<file path="config.mk">
export PLATFORM = asap7
export DESIGN_NAME = uart_rx_fifo
export DESIGN_NICKNAME = d
export VERILOG_FILES = /design/src/rtl/uart_rx_fifo.sv
export SDC_FILE = /design/constraint.sdc
export NUM_CORES = 1
export LEC_CHECK = 0
export ABC_AREA = 1
export BUFFER_PORTS_ARGS = -buffer_cell BUFx2_ASAP7_75t_R
export CAP_MARGIN = 20
export CORE_MARGIN = 1
export CORE_UTILIZATION = 63
export CORNER = WC
export DETAILED_ROUTE_END_ITERATION = 12
export PLACE_DENSITY = 0.91
export SLEW_MARGIN = 20
export SYNTH_ARGS = -nofsm -noshare
export SYNTH_HDL_FRONTEND = slang
export SYNTH_SLANG_ARGS = --single-unit
</file>
<file path="constraint.sdc">
# times in ps, capacitances in fF
create_clock -name clk -period 750 [get_ports clk]
set_input_delay 37.5 -clock clk [delete_from_list [all_inputs] [get_ports clk]]
set_output_delay 37.5 -clock clk [all_outputs]
set_load 10 [all_outputs]
</file>
<file path="src/rtl/uart_rx_fifo.sv">
// 16x-oversampled UART receiver into a show-ahead byte FIFO; 8E1 framing when UART_RX_PARITY_EN is defined, else 8N1.
// A good byte is pushed the cycle after its stop sample; a push into a full FIFO without rd_en is dropped and flags overrun.
module uart_rx_fifo #(
  parameter int CLK_FREQ   = 50000000,
  parameter int BAUD       = 115200,
  parameter int DEPTH_LOG2 = 4
) (
  input  logic       clk,
  input  logic       reset,
  input  logic       rx,
  input  logic       rd_en,
  input  logic       clr_err,
  output logic [7:0] dout,
  output logic       empty,
  output logic       full,
  output logic       frame_err,
  output logic       overrun,
  output logic       parity_err
);

  localparam int DIV_RAW = CLK_FREQ / (BAUD * 16);
  localparam int DIV     = (DIV_RAW < 1) ? 1 : DIV_RAW;
  localparam int TW      = (DIV > 1) ? $clog2(DIV) : 1;
  localparam int DEPTH   = 1 << DEPTH_LOG2;
  localparam logic [DEPTH_LOG2:0] FULL_CNT = (DEPTH_LOG2 + 1)'(DEPTH);

  localparam logic [2:0] IDLE      = 3'd0;
  localparam logic [2:0] START     = 3'd1;
  localparam logic [2:0] DATA      = 3'd2;
  localparam logic [2:0] STOP      = 3'd3;
  localparam logic [2:0] WAIT_IDLE = 3'd4;
`ifdef UART_RX_PARITY_EN
  localparam logic [2:0] PARITY    = 3'd5;
`endif

  logic            rx_meta, rxs, rxs_d;
  logic [2:0]      state;
  logic [TW-1:0]   tcnt;
  logic            tick, enter_start;
  logic [3:0]      scnt;
  logic [2:0]      bidx;
  logic [7:0]      shreg;
  logic            push, par_ok, frame_set;

  always_ff @(posedge clk or posedge reset) begin
    if (reset) begin
      rx_meta <= 1'b1;
      rxs     <= 1'b1;
      rxs_d   <= 1'b1;
    end else begin
      rx_meta <= rx;
      rxs     <= rx_meta;
      rxs_d   <= rxs;
    end
  end

  assign enter_start = (state == IDLE) && rxs_d && !rxs;
  assign tick        = (tcnt == TW'(DIV - 1));
  assign frame_set   = (state == STOP) && tick && (scnt == 4'd15) && !rxs;

  // Tick phase is realigned to the start edge so mid-bit sampling is exact.
  always_ff @(posedge clk or posedge reset) begin
    if (reset)                     tcnt <= '0;
    else if (enter_start || tick)  tcnt <= '0;
    else                           tcnt <= tcnt + 1'b1;
  end

`ifdef UART_RX_PARITY_EN
  logic par_bad, par_set;
  assign par_set = (state == PARITY) && tick && (scnt == 4'd15) && (^{rxs, shreg});
  assign par_ok  = !par_bad;
`else
  assign par_ok  = 1'b1;
`endif

  always_ff @(posedge clk or posedge reset) begin
    if (reset) begin
      state <= IDLE;
      scnt  <= 4'd0;
      bidx  <= 3'd0;
      shreg <= 8'd0;
      push  <= 1'b0;
`ifdef UART_RX_PARITY_EN
      par_bad <= 1'b0;
`endif
    end else begin
      push <= 1'b0;
      case (state)
        IDLE: if (enter_start) begin
          state <= START;
          scnt  <= 4'd0;
        end
        START: if (tick) begin
          if (scnt == 4'd7) begin
            scnt  <= 4'd0;
            bidx  <= 3'd0;
            state <= rxs ? IDLE : DATA;
          end else begin
            scnt <= scnt + 1'b1;
          end
        end
        DATA: if (tick) begin
          scnt <= scnt + 1'b1;
          if (scnt == 4'd15) begin
            shreg <= {rxs, shreg[7:1]};
            bidx  <= bidx + 1'b1;
`ifdef UART_RX_PARITY_EN
            if (bidx == 3'd7) state <= PARITY;
`else
            if (bidx == 3'd7) state <= STOP;
`endif
          end
        end
`ifdef UART_RX_PARITY_EN
        PARITY: if (tick) begin
          scnt <= scnt + 1'b1;
          if (scnt == 4'd15) begin
            par_bad <= par_set;
            state   <= STOP;
          end
        end
`endif
        STOP: if (tick) begin
          scnt <= scnt + 1'b1;
          if (scnt == 4'd15) begin
            if (rxs) begin
              state <= IDLE;
              push  <= par_ok;
            end else begin
              state <= WAIT_IDLE;
            end
          end
        end
        WAIT_IDLE: if (rxs) state <= IDLE;
        default: state <= IDLE;
      endcase
    end
  end

  logic [DEPTH_LOG2-1:0] wr_ptr, rd_ptr;
  logic [DEPTH_LOG2:0]   count;
  logic [7:0]            mem [DEPTH];
  logic [7:0]            dout_hold;
  logic                  do_push, do_pop, drop;

  assign empty   = (count == '0);
  assign full    = (count == FULL_CNT);
  assign do_pop  = rd_en && !empty;
  assign do_push = push && (!full || do_pop);
  assign drop    = push && full && !do_pop;
  assign dout    = empty ? dout_hold : mem[rd_ptr];

  always_ff @(posedge clk or posedge reset) begin
    if (reset) begin
      wr_ptr    <= '0;
      rd_ptr    <= '0;
      count     <= '0;
      dout_hold <= 8'd0;
    end else begin
      if (do_push) wr_ptr <= wr_ptr + 1'b1;
      if (do_pop)  rd_ptr <= rd_ptr + 1'b1;
      case ({do_push, do_pop})
        2'b10:   count <= count + 1'b1;
        2'b01:   count <= count - 1'b1;
        default: count <= count;
      endcase
      if (!empty) dout_hold <= mem[rd_ptr];
    end
  end

  always_ff @(posedge clk) begin
    if (do_push) mem[wr_ptr] <= shreg;
  end

  // Set wins over a coincident clear.
  always_ff @(posedge clk or posedge reset) begin
    if (reset) begin
      frame_err <= 1'b0;
      overrun   <= 1'b0;
    end else begin
      if (frame_set)    frame_err <= 1'b1;
      else if (clr_err) frame_err <= 1'b0;
      if (drop)         overrun <= 1'b1;
      else if (clr_err) overrun <= 1'b0;
    end
  end

`ifdef UART_RX_PARITY_EN
  always_ff @(posedge clk or posedge reset) begin
    if (reset)        parity_err <= 1'b0;
    else if (par_set) parity_err <= 1'b1;
    else if (clr_err) parity_err <= 1'b0;
  end
`else
  assign parity_err = 1'b0;
`endif

endmodule

</file>
==> flow_summary.ini <==
[clocking]
cts_tree = built
cts_buffers = 17
htree_levels = 4
cts_sinks = 178
cts_setup_buffers = 0
clockRootBuffer = BUFx4
clock_path_buffers = 2
cts.clk_slew.worst_paths_ps = 26
clock_latency_ps = 128

[grt]
grt_usage = 0.110
grt_pass1_vias = 8404
grt_max_degree = 69
grt_overflow = 0
grt_pass1_wl_microns = 4230

[timing]
setup_slack_ps = 80.9
max_slew.worst_pin.slew_ps = 248
period_needed_ps = 669
relSlewSlack = 0.224
tns_ps = 0
clock-skew-final_ps = 8.18
hold_viol_final = 0
final-setup-viol-count = 0
max_freq_mhz = 1490
fin_crit_sh = 0.892
maxSlewViolCount = 0
rsz0062_at_grt = false

[setup_path]
cp-start-kind = flip-flop
ff2ff_path_depth = 7
reg2reg_slack_ps = 125
worstReg2RegStart = count[3]$_DFFE_PP0P_
arrival_ps = 632
critPathKind = flip-flop to output port
r2r_end = mem[0][2]$_DFFE_PP_
cp_max_fo = 53
crit_path_end_kind = output port
required_ps = 713

[pwr]
fin_total_pwr_uw = 827
leakagePower_uw = 1.70
power_per_cell_area_nw_per_um2 = 5500
peakVddDrop_mv = 5.30

[finish]
regArea_sq_um = 56.3
n_fill_cell = 1012
final_layout_size_suffix_gt1_frac = 0.171
nets = 1141
diodes = 0
syn2layout_area_growth_pct = 4.73
multiInputGateArea_sq_um = 71.3

[die]
die_y_microns = 17.1
row_count = 55
ioPinCount = 18
core_sq_um = 224
die_area_sq_um = 292
start_util = 0.642
die_w_microns = 17.1

[route]
drt_iter0_markers = 232
firstDrtPassIters = 4
drc_errors = 0
wirelength_microns = 2610
route.vias.total = 9372
avgRoutedWirePerCell_microns = 2.08
drtAntennaViolNets = 0
vias_per_cell = 7.46

[yosys]
synth_warnings = 1
yosysSeqAreaShare = 0.392
syn_area_sq_um = 144
syn_inst = 1105
synth_cell_types = 32
syn_area_per_cell_sq_um = 0.130
async_flop_share = 0.281
synth_flop_cell = DFFHQNx1
synth_seq_cells = 178

[min_path]
hp-class = primary input to async pin

[placed_design]
hpwl_microns = 1740
gp_congestion = 0.575
port_buffers = 16
dp_slack_ps = 138

[run_status]
outcome = finished, final reports clean

[run]
cap_violations = 0
## layout by cell type (no fill, tap or decap), types with 18 or more instances in the layout
cell type,synthesis,routed
TIEHIx1,1,50
NOR2x1,35,35
AO21x1,67,67
AOI21x1,63,63
DFFHQNx1,128,128
OAI21x1,293,293
OA21x2,53,53
NAND2x1,60,60
BUFx10,1,18
BUFx2,53,48
DFFASRHQNx1,50,50
INVx1,172,169
## final cells by class
| class | instances | share of cell area |
|---|---|---|
| clock inverters | 9 | 0.00678 |
| tie cells | 51 | 0.0148 |
| well taps | 110 | 0.0213 |
| repair buffers | 53 | 0.0267 |
| multi-input cells | 656 | 0.474 |
| clock buffers | 23 | 0.0302 |
| flip-flops and latches | 178 | 0.374 |
| inverters | 177 | 0.0523 |
## sequential cells by signal, indices dropped and copies added (netlist names), 3 cells and up
register	cells
scnt	4
state	3
wr_ptr	4
mem	128
dout_hold	8
tcnt	5
bidx	3
shreg	8
rd_ptr	4
count	5
## cell families after synthesis
kind of cell | after synthesis | synth area share
flip-flops | 178 | 0.392
XOR/XNOR | 8 | 0.00903
adder cells (fa/ha/maj) | 2 | 0.00284
other | 2 | 0.000609
AO/OA/AOI/OAI | 478 | 0.369
AND/OR/NAND/NOR | 168 | 0.115
buffers and inverters | 269 | 0.112
## how the worst max path moves through the flow
stage	to	slack (ps)	startpoint
detailed placement	count[3]$_DFFE_PP0P_	138	count[3]$_DFFE_PP0P_
global placement	count[3]$_DFFE_PP0P_	155	count[3]$_DFFE_PP0P_
finish	dout[1]	81	rd_ptr[0]$_DFFE_PP0P_
floorplan	count[3]$_DFFE_PP0P_	174	count[3]$_DFFE_PP0P_
CTS	dout[6]	82	rd_ptr[0]$_DFFE_PP0P_
global route	dout[6]	57	rd_ptr[0]$_DFFE_PP0P_
## report_power, final
group	internal [uW]	total (uW)	switching [uW]
combinational	144	387	241
clock	103	187	84.0
sequential	235	253	17.3
## per-stage QoR
stage | util | hold WS [ps] | instance area [sq um] | instances
after floorplan | - | 18.6 | 146 | 1154
after global placement | 0.644 | 44.2 | 144 | 1214
after CTS | 0.672 | 7.63 | 150 | 1257
after global routing | 0.672 | 5.50 | 150 | 1257
final | 0.672 | 9.23 | 150 | 1257
after detailed placement | 0.644 | 44.6 | 144 | 1214
## worst max-delay path: stages (launching register included)
cell and delay (ps):
DFFASRHQNx1 106, INVx3 114, BUFx3 88, AO21x1 35, AO21x1 28, NAND2x1 18
AOI21x1 24, AOI21x1 23, BUFx2 58
## timing repair
action                                 CTS  global route
resized for setup                        0             0
endpoints found under the hold margin   29             0
setup endpoints to repair                0             0
hold buffers                            11             0
## cell usage after synthesis (2+ instances only)
master       instances  area, sq um
OA21x2              53         5.41
NAND3x1              8         1.28
XOR2x2               5        0.802
FAx1                 2        0.408
INVx2                5        0.292
NOR3x1               2        0.321
BUFx2               53         3.86
DFFASRHQNx1         50         19.0
NAND2x1             60         5.25
BUFx6f               8         1.17
BUFx3               18         1.57
AO32x1               2        0.233
AOI21x1             63         7.35
BUFx4f              12         1.40
AO21x1              67         5.86
NOR2x1              35         3.06
OR2x2               14         1.22
XNOR2x2              2        0.321
AND2x2              15         1.31
AND3x1              16         1.40
OR3x1                4        0.350
INVx1              172         7.52
OAI21x1            293         34.2
AND2x4               3        0.437
DFFHQNx1           128         37.3
NAND2x2              9         1.31
## layer usage
layer | global-route usage | wire (microns)
M2 | 0.263 | 900
M3 | 0.229 | 1340
M4 | 0.0224 | 326
M5 | 0.0207 | 45
M6 | 0 | 0
M7 | 0 | 0
Note: power is estimated with default switching activity, not from simulation.
